[config.mk]
export PLATFORM = asap7
export DESIGN_NAME = fd_reconstructor_flat
export DESIGN_NICKNAME = d
export VERILOG_FILES = /design/src/rtl/fd_reconstructor_pkg.sv /design/src/rtl/fd_reconstructor_if.sv /design/src/rtl/fd_reconstructor_shift_add_step.sv /design/src/rtl/fd_reconstructor.sv /design/src/flat_wrapper.sv
export SDC_FILE = /design/constraint.sdc
export NUM_CORES = 1
export LEC_CHECK = 0
export BUFFER_PORTS_ARGS = -buffer_cell BUFx2_ASAP7_75t_R
export CAP_MARGIN = 15
export CORE_MARGIN = 1
export CORE_UTILIZATION = 50
export CORNER = TC
export DETAILED_ROUTE_END_ITERATION = 7
export GPL_TIMING_DRIVEN = 0
export PLACE_DENSITY = 0.75
export RECOVER_POWER = 25
export SLEW_MARGIN = 20
export SYNTH_ARGS = -nofsm -noshare
export SYNTH_HDL_FRONTEND = slang
export SYNTH_SLANG_ARGS = --single-unit
[constraint.sdc]
# times in ps, capacitances in fF
create_clock -name clock -period 550 [get_ports clock]
set_input_delay 110 -clock clock [delete_from_list [all_inputs] [get_ports clock]]
set_output_delay 110 -clock clock [all_outputs]
set_load 2 [all_outputs]
[src/rtl/fd_reconstructor_pkg.sv]
// Shared constants and FSM state type for the divider reconstruction path.
package fd_reconstructor_pkg;

  localparam int unsigned FDR_WIDTH = 8;

  typedef enum logic [1:0] {
    IDLE = 2'd0,
    CALC = 2'd1,
    DONE = 2'd2
  } fdr_state_t;

endpackage

[src/rtl/fd_reconstructor_if.sv]
// Start/busy/done handshake and operand/result bus of the reconstructor.
interface fd_reconstructor_if
  import fd_reconstructor_pkg::*;
#(
  parameter int unsigned WIDTH = FDR_WIDTH
);

  logic             start_in;
  logic [WIDTH-1:0] quotient_in;
  logic [WIDTH-1:0] divisor_in;
  logic [WIDTH-1:0] remainder_in;
  logic             dbz_in;
  logic [WIDTH-1:0] dividend_out;
  logic             overflow_out;
  logic             rem_err_out;
  logic             dbz_out;
  logic             busy_out;
  logic             done_out;

  modport master (
    output start_in, quotient_in, divisor_in, remainder_in, dbz_in,
    input  dividend_out, overflow_out, rem_err_out, dbz_out, busy_out, done_out
  );

  modport slave (
    input  start_in, quotient_in, divisor_in, remainder_in, dbz_in,
    output dividend_out, overflow_out, rem_err_out, dbz_out, busy_out, done_out
  );

endinterface

[src/rtl/fd_reconstructor_shift_add_step.sv]
// One shift-add multiplier iteration: conditional add, then shift both operands.
module fd_shift_add_step
  import fd_reconstructor_pkg::*;
#(
  parameter int unsigned WIDTH = FDR_WIDTH
) (
  input  logic [2*WIDTH-1:0] i_acc,
  input  logic [2*WIDTH-1:0] i_mcand,
  input  logic [WIDTH-1:0]   i_mplier,
  output logic [2*WIDTH-1:0] o_acc,
  output logic [2*WIDTH-1:0] o_mcand,
  output logic [WIDTH-1:0]   o_mplier
);

  always_comb begin
    o_acc    = i_mplier[0] ? (i_acc + i_mcand) : i_acc;
    o_mcand  = i_mcand << 1;
    o_mplier = i_mplier >> 1;
  end

endmodule

[src/rtl/fd_reconstructor.sv]
// Rebuilds dividend = quotient*divisor + remainder from a divider result and
// flags overflow and out-of-range remainders.
module fd_reconstructor
  import fd_reconstructor_pkg::*;
#(
  parameter int unsigned WIDTH = FDR_WIDTH
) (
  input  logic                clock,
  input  logic                reset,
  fd_reconstructor_if.slave   bus
);

  localparam int unsigned      CW   = (WIDTH > 1) ? $clog2(WIDTH) : 1;
  localparam logic [CW-1:0]    LAST = CW'(WIDTH - 1);

  fdr_state_t          r_state;
  logic [2*WIDTH-1:0]  r_acc;
  logic [2*WIDTH-1:0]  r_mcand;
  logic [WIDTH-1:0]    r_mplier;
  logic [CW-1:0]       r_cnt;
  logic                r_rem_err_q;
  logic                r_dbz_q;
  logic [WIDTH-1:0]    r_dividend;
  logic                r_overflow;
  logic                r_rem_err;
  logic                r_dbz;

  logic [2*WIDTH-1:0]  w_acc_nxt;
  logic [2*WIDTH-1:0]  w_mcand_nxt;
  logic [WIDTH-1:0]    w_mplier_nxt;
  logic                w_accept;

  fd_shift_add_step #(.WIDTH(WIDTH)) u_step (
    .i_acc    (r_acc),
    .i_mcand  (r_mcand),
    .i_mplier (r_mplier),
    .o_acc    (w_acc_nxt),
    .o_mcand  (w_mcand_nxt),
    .o_mplier (w_mplier_nxt)
  );

  assign w_accept = bus.start_in && ((r_state == IDLE) || (r_state == DONE));

  // A dbz request spends one non-busy cycle in CALC so its done pulse lands
  // two clocks after accept without running the multiplier.
  always_ff @(posedge clock or posedge reset) begin
    if (reset) begin
      r_state     <= IDLE;
      r_acc       <= '0;
      r_mcand     <= '0;
      r_mplier    <= '0;
      r_cnt       <= '0;
      r_rem_err_q <= 1'b0;
      r_dbz_q     <= 1'b0;
      r_dividend  <= '0;
      r_overflow  <= 1'b0;
      r_rem_err   <= 1'b0;
      r_dbz       <= 1'b0;
    end else begin
      case (r_state)
        IDLE, DONE: begin
          if (w_accept) begin
            r_acc       <= {{WIDTH{1'b0}}, bus.remainder_in};
            r_mcand     <= {{WIDTH{1'b0}}, bus.divisor_in};
            r_mplier    <= bus.quotient_in;
            r_cnt       <= '0;
            r_rem_err_q <= !bus.dbz_in && (bus.remainder_in >= bus.divisor_in);
            r_dbz_q     <= bus.dbz_in;
            r_state     <= CALC;
          end else begin
            r_state     <= IDLE;
          end
        end
        CALC: begin
          if (r_dbz_q) begin
            r_dividend <= '0;
            r_overflow <= 1'b0;
            r_rem_err  <= 1'b0;
            r_dbz      <= 1'b1;
            r_state    <= DONE;
          end else begin
            r_acc    <= w_acc_nxt;
            r_mcand  <= w_mcand_nxt;
            r_mplier <= w_mplier_nxt;
            r_cnt    <= r_cnt + 1'b1;
            if (r_cnt == LAST) begin
              r_dividend <= w_acc_nxt[WIDTH-1:0];
              r_overflow <= |w_acc_nxt[2*WIDTH-1:WIDTH];
              r_rem_err  <= r_rem_err_q;
              r_dbz      <= 1'b0;
              r_state    <= DONE;
            end
          end
        end
        default: r_state <= IDLE;
      endcase
    end
  end

  assign bus.dividend_out = r_dividend;
  assign bus.overflow_out = r_overflow;
  assign bus.rem_err_out  = r_rem_err;
  assign bus.dbz_out      = r_dbz;
  assign bus.busy_out     = (r_state == CALC) && !r_dbz_q;
  assign bus.done_out     = (r_state == DONE);

endmodule

[src/flat_wrapper.sv]
// flat-port wrapper written by rule: the top's interface ports become plain ports
module fd_reconstructor_flat import fd_reconstructor_pkg::*;
#(
  parameter int unsigned WIDTH = FDR_WIDTH
)
  (clock, reset, bus_start_in, bus_quotient_in, bus_divisor_in, bus_remainder_in, bus_dbz_in, bus_dividend_out, bus_overflow_out, bus_rem_err_out, bus_dbz_out, bus_busy_out, bus_done_out);
  fd_reconstructor_if #(.WIDTH(WIDTH)) bus_i ();
  input  logic clock;
  input  logic reset;
  input wire logic [$bits(bus_i.start_in)-1:0] bus_start_in;
  input wire logic [$bits(bus_i.quotient_in)-1:0] bus_quotient_in;
  input wire logic [$bits(bus_i.divisor_in)-1:0] bus_divisor_in;
  input wire logic [$bits(bus_i.remainder_in)-1:0] bus_remainder_in;
  input wire logic [$bits(bus_i.dbz_in)-1:0] bus_dbz_in;
  output wire logic [$bits(bus_i.dividend_out)-1:0] bus_dividend_out;
  output wire logic [$bits(bus_i.overflow_out)-1:0] bus_overflow_out;
  output wire logic [$bits(bus_i.rem_err_out)-1:0] bus_rem_err_out;
  output wire logic [$bits(bus_i.dbz_out)-1:0] bus_dbz_out;
  output wire logic [$bits(bus_i.busy_out)-1:0] bus_busy_out;
  output wire logic [$bits(bus_i.done_out)-1:0] bus_done_out;
  assign bus_i.start_in = bus_start_in;
  assign bus_i.quotient_in = bus_quotient_in;
  assign bus_i.divisor_in = bus_divisor_in;
  assign bus_i.remainder_in = bus_remainder_in;
  assign bus_i.dbz_in = bus_dbz_in;
  assign bus_dividend_out = bus_i.dividend_out;
  assign bus_overflow_out = bus_i.overflow_out;
  assign bus_rem_err_out = bus_i.rem_err_out;
  assign bus_dbz_out = bus_i.dbz_out;
  assign bus_busy_out = bus_i.busy_out;
  assign bus_done_out = bus_i.done_out;
  fd_reconstructor #(.WIDTH(WIDTH)) u_core (.clock(clock), .reset(reset), .bus(bus_i));
endmodule
* After elaboration in Yosys (flattened, before gate mapping)
Cells that the tools add are included.
** Word-level totals
- Register bits after elaboration :: 58
- Input bits :: 28
- Output and inout port bits :: 13
- Word-level logic and storage cells :: 59
** Operators by class
- Reductions and logical operators :: 14
- Order comparisons :: 1
- $add $sub $neg :: 2
- Equality and inequality tests :: 6
- Mux-type cells :: 25
** Operators by type and width (count)
- 16-bit two-way mux :: 5
- 16-bit case mux with 2 select lines :: 2
- 8-bit two-way mux :: 4
- 16-bit adder :: 1
- 8-bit case mux with 2 select lines :: 1
- 8-bit greater-or-equal comparator :: 1
- 8-bit OR reduction :: 1
- 1-bit two-way mux :: 7
- 3-bit two-way mux :: 2
- 3-bit case mux with 2 select lines :: 1
- 2-bit two-way mux :: 2
- 2-bit case mux with 2 select lines :: 1
- 2-bit AND reduction :: 2
- 2-bit nonzero test :: 2
- 3-bit by 1-bit adder with 3-bit output (second input constant) :: 1
- 3-bit == test (second input constant) :: 1
- 1-bit logical AND :: 3
- 3-bit by 1-bit inequality test with 1-bit output (second input constant) :: 1
- 3-bit AND reduction :: 1
- 2-bit by 1-bit == test with 1-bit output (second input constant) :: 1
- 2-bit == test (second input constant) :: 1
- 1-bit logical NOT :: 2
- 2-bit logical NOT :: 1
- 2-bit by 1-bit inequality test with 1-bit output (second input constant) :: 1
- other kinds (3) :: 3

* Logic depth before layout (Yosys ltp)
Gate-level depths: netlist (run 1).
- Word-level depth :: 5
- Gate-level depth with buffers :: 12

* Hierarchy
From an unflattened synthesis (run 1), not the netlist that was laid out.
** Unflattened totals
- Cell total of the unflattened synthesis :: 489
- Area, all modules :: 63.423 um^2
** By module, submodules not included
- fd_reconstructor :: instances 1, cells each 310, sequential area each 21.987 um^2, area an instance 44.075 um^2
- fd_shift_add_step :: instances 1, cells each 179, sequential area each 0.000 um^2, area an instance 19.348 um^2

* Worst setup path after synthesis (run 1)
No wires, ideal clock.
- Path kind :: flip-flop to flip-flop
- Start point :: register u_core.r_acc[0]
- End point :: register u_core.r_overflow, in the netlist u_core.bus.overflow_out
- Period minus slack after synthesis :: 409.9 ps
- Data required time :: 541.5 ps
- Buffers on the path :: 0
- Library setup time :: 8.5 ps
- Arrival time :: 401.4 ps
- Stages on the path, launching flop included :: 12
- Slack :: 140.1 ps
- Path through :: DFFASRHQNx1 -> NOR2x1 -> FAx1 -> MAJx2 -> OAI21x1 -> AO221x1 -> XNOR2x2 -> AND2x2 -> XNOR2x2 -> OR4x1 -> OR5x1 -> AO22x2
** On the way
- Longest elaborated chain between the ends :: 5
** Ends and longest elaborated chain
- start, declared :: line fd_reconstructor.sv:17 : logic [2*WIDTH-1:0] r_acc;
- start signal, assigned :: line fd_reconstructor.sv:63 : r_acc <= {{WIDTH{1'b0}}, bus.remainder_in};
- start signal, assigned :: line fd_reconstructor.sv:82 : r_acc <= w_acc_nxt;
- 16-bit adder :: line fd_reconstructor_shift_add_step.sv:16 : o_acc = i_mplier[0] ? (i_acc + i_mcand) : i_acc;
- 16-bit two-way mux :: line fd_reconstructor_shift_add_step.sv:16
- 8-bit OR reduction :: line fd_reconstructor.sv:88 : r_overflow <= |w_acc_nxt[2*WIDTH-1:WIDTH];
- 1-bit two-way mux :: line fd_reconstructor.sv:86 : if (r_cnt == LAST) begin
- 1-bit two-way mux :: line fd_reconstructor.sv:75 : if (r_dbz_q) begin
- end signal, assigned :: line fd_reconstructor.sv:88
- end, declared :: line fd_reconstructor.sv:24 : logic r_overflow;
No other way between the ends. The select of a mux whose other input is x is not followed.
A chain may end at the register's enable or synchronous reset.

* Worst setup path in the final report (run 1)
- Start point :: register u_core.r_state[0]
- End point :: output port bus_busy_out
** On the way
- Longest elaborated chain between the ends :: 2
** Ends and longest elaborated chain
- start, declared :: line fd_reconstructor.sv:16 : fdr_state_t r_state;
- start signal, assigned :: line fd_reconstructor.sv:48 : r_state <= IDLE;
- start signal, assigned :: line fd_reconstructor.sv:69 : r_state <= CALC;
- start signal, assigned :: line fd_reconstructor.sv:71 : r_state <= IDLE;
- 2-bit by 1-bit == test with 1-bit output :: line fd_reconstructor.sv:104 : assign bus.busy_out = (r_state == CALC) && !r_dbz_q;
- 1-bit logical AND :: line fd_reconstructor.sv:104
- end, declared :: line flat_wrapper.sv:19 : output wire logic [$bits(bus_i.busy_out)-1:0] bus_busy_out;
No other way between the ends.

==> impl_metrics.csv, run 1 <==
group,metric,value,unit
synthesis,synth_top_area_cell,"DFFASRHQNx1",
finish,diodes,0,
cts,cts_made_buffers,9,
setup_path,critPathArrivalTime,353,ps
die,design.die.area,174.5,um^2
grt,grt_pass1_wl,2130,um
power_and_ir_drop,internal-power,501.9,uW
timing,clock_skew,3.907,ps
power_and_ir_drop,pwr-share-clk,10.6,%
setup_path,end_kind,"output port",
timing,fin_crit,463.3,ps
finish,n_fill_cell,678,
grt,grt_usage,9.494,%
timing,rsz0062_at_grt,"no",
setup_path,crit_required,440,ps
die,die_x,13.21,um
power_and_ir_drop,p_switching,392.7,uW
cts,clockBufferDepth,2,
placed_design,gp_congestion,0.5389,
placed_design,dpl_worst_slack,110.3,ps
synthesis,synth_cell_types,40,
power_and_ir_drop,powerDensity,12320,nW/um^2
cts,cts_setup_buffers,0,
run,drv_cap,0,
timing,hold_viol,0,
timing,hold_ws,56.91,ps
synthesis,synth_top_area_share,35.00,%
timing,post-route-period-util,84.23,%
grt,grt.overflow.total,0,
synthesis,synth_area_leaders,"DFFASRHQNx1 35%, NAND2x1 4.9%, XNOR2x2 4.9%",
synthesis,async_flop_share,100.0,%
die,core,123.7,um^2
synthesis,yosys_warnings,1,
run_status,status,"completed",
synthesis,yosysMostFrequentCell,"DFFASRHQNx1",
routing,ant_nets,0,
routing,vias_per_cell,7.115,
setup_path,max_stage_delay,76,ps
synthesis,synth_cells,456,
cts,cts_tree,"built",
cts,cts.clk_slew.worst_paths,21,ps
setup_path,crit_chain,"INVx1 > AND2x2 > NAND2x1 > INVx1 > BUFx2 > BUFx2",
grt,grt_max_degree,25,
finish,drive_above_1_share,39.02,%
timing,setup_violations,0,
power_and_ir_drop,seqPwrFrac,23.2,%
finish,final_nets,595,
routing,vias,4632,
placed_design,dp_hpwl,1007,um
setup_path,critPathMaxFanout,10,
die,start_util,50.76,%
routing,drcViolationCount,0,
timing,slew_headroom,61.91,%
power_and_ir_drop,total_leakage_power,51.80,nW
synthesis,yosysSeqAreaShare,35.00,%
power_and_ir_drop,ir_worst_vdd,4.728,mV
synthesis,synth_area,62.81,um^2
routing,drt-pass1-iter-count,4,
synthesis,synth_flop_cell,"DFFASRHQNx1",
timing,tns,0,ps
placed_design,portBuffers,40,
synthesis,avgSynthCellArea,0.1377,um^2
cts,postCtsHoldBufs,0,
power_and_ir_drop,p_sw_share,43.89,%
timing,fin_ws,86.74,ps
cts,cts_sinks,58,
cts,clk_latency,63,ps
setup_path,slowest_stage,"DFFASRHQNx1",
synthesis,yosys-top-cells-count,"58 x DFFASRHQNx1, 41 x INVx1, 35 x NAND2x1",
routing,drt_iter0_markers,96,
cts,clockRootBuffer,"BUFx4",
finish,layout.cells.non_filler,651,
routing,wl_per_cell,2.014,um
setup_path,path_class,"flip-flop to output port",
die,core.rowCount,41,
cts,cts_resized,0,
timing,max_slew.worst_pin.slew,121.9,ps
grt,grt_pass1_vias,4347,
finish,area_growth,15.57,%
power_and_ir_drop,p_total,894.6,uW
die,ios,41,
hold_path,min_path_type,"flip-flop to flip-flop",
power_and_ir_drop,comb_power_share,66.3,%
routing,routed_wl,1311,um
timing,maxSlewViolCount,0,
setup_path,critPathLaunchType,"flip-flop",
die,die_h,13.21,um
cts,htreeDepth,3,
timing,clock.fmax,2.159,GHz
synthesis,ys_ff_latch,58,
placed_design,place_inst,637,
logic make-up after synthesis:
kind of cell    count (synthesis)  share of synthesized area (%)
flops                          58                          35.00
buf+inv                        77                          7.405
simple gates                  126                          18.18
other cells                     1                        0.06964
compound gates                152                          28.81
fa+ha+maj                       7                          1.578
xor+xnor                       35                          8.960
worst max-delay path: cells and delay by family, from the launching register on:
family	cells	cell delay, ps
buffers and inverters	4	143
flip-flops	1	76
AND/OR/NAND/NOR	2	67
final cells by class:
| cell class | instances | area [um^2] | share of cell area (%) |
|---|---|---|---|
| multi-input cells | 320 | 36.13 | 49.77 |
| flip-flops and latches | 58 | 21.99 | 30.29 |
| repair buffers | 42 | 3.310 | 4.559 |
| plain buffers | 36 | 2.858 | 3.937 |
| tie cells | 58 | 2.537 | 3.495 |
| well taps | 82 | 2.391 | 3.294 |
| inverters | 41 | 1.793 | 2.470 |
| clock buffers | 12 | 1.443 | 1.988 |
| clock inverters | 2 | 0.1458 | 0.2008 |
cell usage in the layout (no fill, tap or decap), drive strengths merged, types with 2 or more instances in the layout:
master,instances
OR3,18
OA31,3
OA22,3
BUF,90
AOI21,20
AND4,8
AO22,10
XOR2,15
MAJ,6
NOR2,17
NAND2,35
AO221,6
INV,43
NAND3,2
AND2,28
AO21,30
OR2,9
AO211,2
XNOR2,20
AND3,3
OA21,21
OAI21,21
TIEHI,58
DFFASRHQN,58
OA211,21
OR4,4
AO32,5
OAI22,3
AOI211,5
through the flow:
step	area, um^2	util (%)
floorplan	65.30	-
global placement	70.61	57.06
detailed placement	71.21	57.55
CTS	72.80	58.83
global route	72.59	58.67
finish	72.59	58.67
final timing paths:
path                                           startpoint                             endpoint  slack (ps)  cells past startpoint
setup / recovery            u_core.r_state[0]$_DFFE_PP0P_                         bus_busy_out          87                      6
setup reg to reg              u_core.r_acc[0]$_DFFE_PP0P_  u_core.bus.overflow_out$_DFFE_PP0P_         105                     11
max in group asynchronous                           reset       u_core.r_mplier[3]$_DFFE_PP0P_         319                      4
hold / removal             u_core.r_mplier[4]$_DFFE_PP0P_       u_core.r_mplier[4]$_DFFE_PP0P_          57                      1
min in group asynchronous                           reset       u_core.r_mcand[15]$_DFFE_PP0P_          71                      2
hold reg to reg            u_core.r_mplier[4]$_DFFE_PP0P_       u_core.r_mplier[4]$_DFFE_PP0P_          57                      1
power by group through the flow:
stage	Sequential [mW]	Combinational [mW]	Clock (mW)
3_5_place_dp	0.210	0.589	0
4_1_cts	0.207	0.591	0.0951
5_1_grt	0.210	0.619	0.0991
3_3_place_gp	0.209	0.582	0
2_1_floorplan	0.205	0.519	0
6_report	0.207	0.593	0.0945
flip-flops by register name, indices dropped and copies added (netlist names):
register and cells:
u_core.r_dbz_q 1, u_core.r_state 2, u_core.r_cnt 3, u_core.r_mplier 8, u_core.r_mcand 16, u_core.bus.overflow_out 1
u_core.bus.dividend_out 8, u_core.bus.rem_err_out 1, u_core.r_acc 16, u_core.bus.dbz_out 1, u_core.r_rem_err_q 1
per-layer routing:
layer,share of wire [%],track usage [%],vias up,wire length (um)
M3,51,19.58,279,674
M6,0,0,0,0
M4,9.5,2.644,33,124
M7,0,0,-,0
M5,3.0,2.858,0,39
M1,-,-,1732,-
M2,36,21.32,2588,472
(Power assumes the default switching activity.)
==> run 2: changes to the inputs <==
- clock period: 550 -> 436 ps (I/O delays scaled with it)
==> run 2 against run 1 <==
Effect of this change:
- hold slack got worse by 8.8 ps
- final cell count increased by 1.5%
- via count increased by 0.65%
- critical path type is now flip-flop to flip-flop
- critical endpoint is now u_core.bus.overflow_out$_DFFE_PP0P_
- largest power group unchanged
- highest routed layer unchanged
==> impl_metrics.csv, run 2 (synthesis gave the netlist of run 1 again) <==
group,metric,value,unit
run_status,status,"completed",
setup_path,critPathLaunchType,"flip-flop",
timing,clock.fmax,2.341,GHz
cts,clockRootBuffer,"BUFx4",
cts,cts_tree,"built",
routing,wl_per_cell,2.002,um
die,die_h,13.21,um
die,start_util,50.76,%
routing,vias,4662,
setup_path,critPathArrivalTime,485,ps
routing,wl_m2,486,um
finish,layout.cells.non_filler,661,
die,core.rowCount,41,
routing,m4_length,115,um
power_and_ir_drop,p_total,1.156,mW
hold_path,min_path_type,"input port to flip-flop",
power_and_ir_drop,powerDensity,15720,nW/um^2
timing,max_slew.worst_pin.slew,121.9,ps
routing,vias_per_cell,7.053,
grt,grt.overflow.total,0,
placed_design,dp_hpwl,1007,um
routing,routed_wl,1323,um
placed_design,gp_congestion,0.5389,
setup_path,end_kind,"flip-flop",
grt,m3_usage,19.68,%
routing,wl_m3,680,um
timing,clock_skew,3.617,ps
cts,htreeDepth,3,
placed_design,place_inst,637,
timing,hold_viol,0,
cts,cts_sinks,58,
timing,fin_crit,427.1,ps
timing,rsz0062_at_grt,"yes",
run,drv_cap,0,
die,core,123.7,um^2
setup_path,crit_required,494,ps
cts,cts.clk_slew.worst_paths,20,ps
cts,clk_latency,62,ps
grt,grt_pass1_vias,4364,
placed_design,dpl_worst_slack,-3.715,ps
routing,drt_iter0_markers,96,
cts,clockBufferDepth,2,
routing,ant_nets,0,
timing,fin_ws,8.864,ps
grt,use_m4,2.644,%
timing,setup_violations,0,
die,die_x,13.21,um
power_and_ir_drop,ir_worst_vdd,6.075,mV
finish,final_common_cell,"BUFx2",
grt,grt.m2_usage,21.26,%
power_and_ir_drop,total_leakage_power,53.14,nW
setup_path,path_class,"flip-flop to flip-flop",
cts,postCtsHoldBufs,0,
timing,post-route-period-util,97.97,%
routing,drt-pass1-iter-count,4,
grt,grt_pass1_wl,2133,um
timing,slew_headroom,61.91,%
placed_design,portBuffers,40,
setup_path,critPathMaxFanout,5,
routing,drcViolationCount,0,
finish,reg_top3,"u_core.r_acc (16), u_core.r_mcand (16)",
die,design.die.area,174.5,um^2
finish,diodes,0,
grt,grt_max_degree,25,
die,ios,41,
finish,final_nets,605,
finish,final_cell_mix,"69 x BUFx2, 58 x DFFASRHQNx1, 58 x TIEHIx1",
grt,busiest_layer,"M2",
finish,drive_above_1_share,40.59,%
grt,grt_usage,9.506,%
finish,area_growth,17.08,%
cts,cts_made_buffers,9,
finish,postLayoutCoreUtil,59.43,%
timing,maxSlewViolCount,0,
==> run 2: changes by cell type in the layout (fill, tap and decap cells not counted) <==
| cell | delta |
|---|---|
| INVx2 | +3 |
| INVx1 | -3 |
| BUFx3 | +12 |
| BUFx2 | -2 |
==> run 2: path summary, 6_finish.rpt <==
check / start / end / slack, ps / depth (start not counted)
worst max-delay path: u_core.r_mcand[0]$_DFFE_PP0P_ / u_core.bus.overflow_out$_DFFE_PP0P_ / 9 / 12
worst min-delay path: bus_quotient_in[7] / u_core.r_mplier[7]$_DFFE_PP0P_ / 48 / 2
worst max register to register: u_core.r_mcand[0]$_DFFE_PP0P_ / u_core.bus.overflow_out$_DFFE_PP0P_ / 9 / 12
worst min register to register: u_core.r_mplier[4]$_DFFE_PP0P_ / u_core.r_mplier[4]$_DFFE_PP0P_ / 57 / 1
max in group asynchronous: reset / u_core.r_mplier[3]$_DFFE_PP0P_ / 228 / 4
min in group asynchronous: reset / u_core.r_mcand[15]$_DFFE_PP0P_ / 49 / 2
==> run 2: cell type report <==
class,instances,area [um^2]
Tap cell,82,2.391
Clock inverter,2,0.1458
Tie cell,58,2.537
Inverter,41,1.837
Buffer,36,2.887
Timing Repair Buffer,52,4.184
Fill cell,673,50.20
Multi-Input combinational cell,320,36.13
Clock buffer,12,1.443
Sequential cell,58,21.99
==> run 2: per-layer routing <==
metal | part of all wire [%] | vias to the layer above
M1 | - | 1752
M6 | 0 | 0
M5 | 3.0 | 0
M7 | 0 | -
M2 | 37 | 2618
M3 | 51 | 255
M4 | 8.7 | 37
==> run 2: worst max-delay path: stages (launching register included) <==
cell and delay (ps):
DFFASRHQNx1 58, BUFx3 27, NOR2x1 15, FAx1 28, MAJx2 37, OAI21x1 20
AO221x1 37, XNOR2x2 37, AND2x2 19, XNOR2x2 27, OR4x1 39, OR5x1 49
AO22x2 27
==> run 2: power by group <==
part	switching (mW)	internal, mW
registers	0.0472	0.213
logic	0.398	0.379
clock network	0.0578	0.0616
==> run 2: repair_timing <==
action                                  CTS  global route
pin swaps                                 1             3
gates cloned                              0             0
resized for setup                         2             3
endpoints found under the setup margin    2             2
setup buffers                             2             8
==> run 2: through the flow <==
| stage | hold slack, ps | instance area [um^2] | setup TNS [ps] |
|---|---|---|---|
| floorplan | 55.05 | 65.30 | 0 |
| global placement | 56.41 | 70.61 | 0 |
| detailed placement | 57.90 | 71.21 | -3.715 |
| CTS | 35.14 | 73.00 | 0 |
| global route | 44.40 | 73.54 | -5.345 |
| finish | 48.14 | 73.54 | 0 |
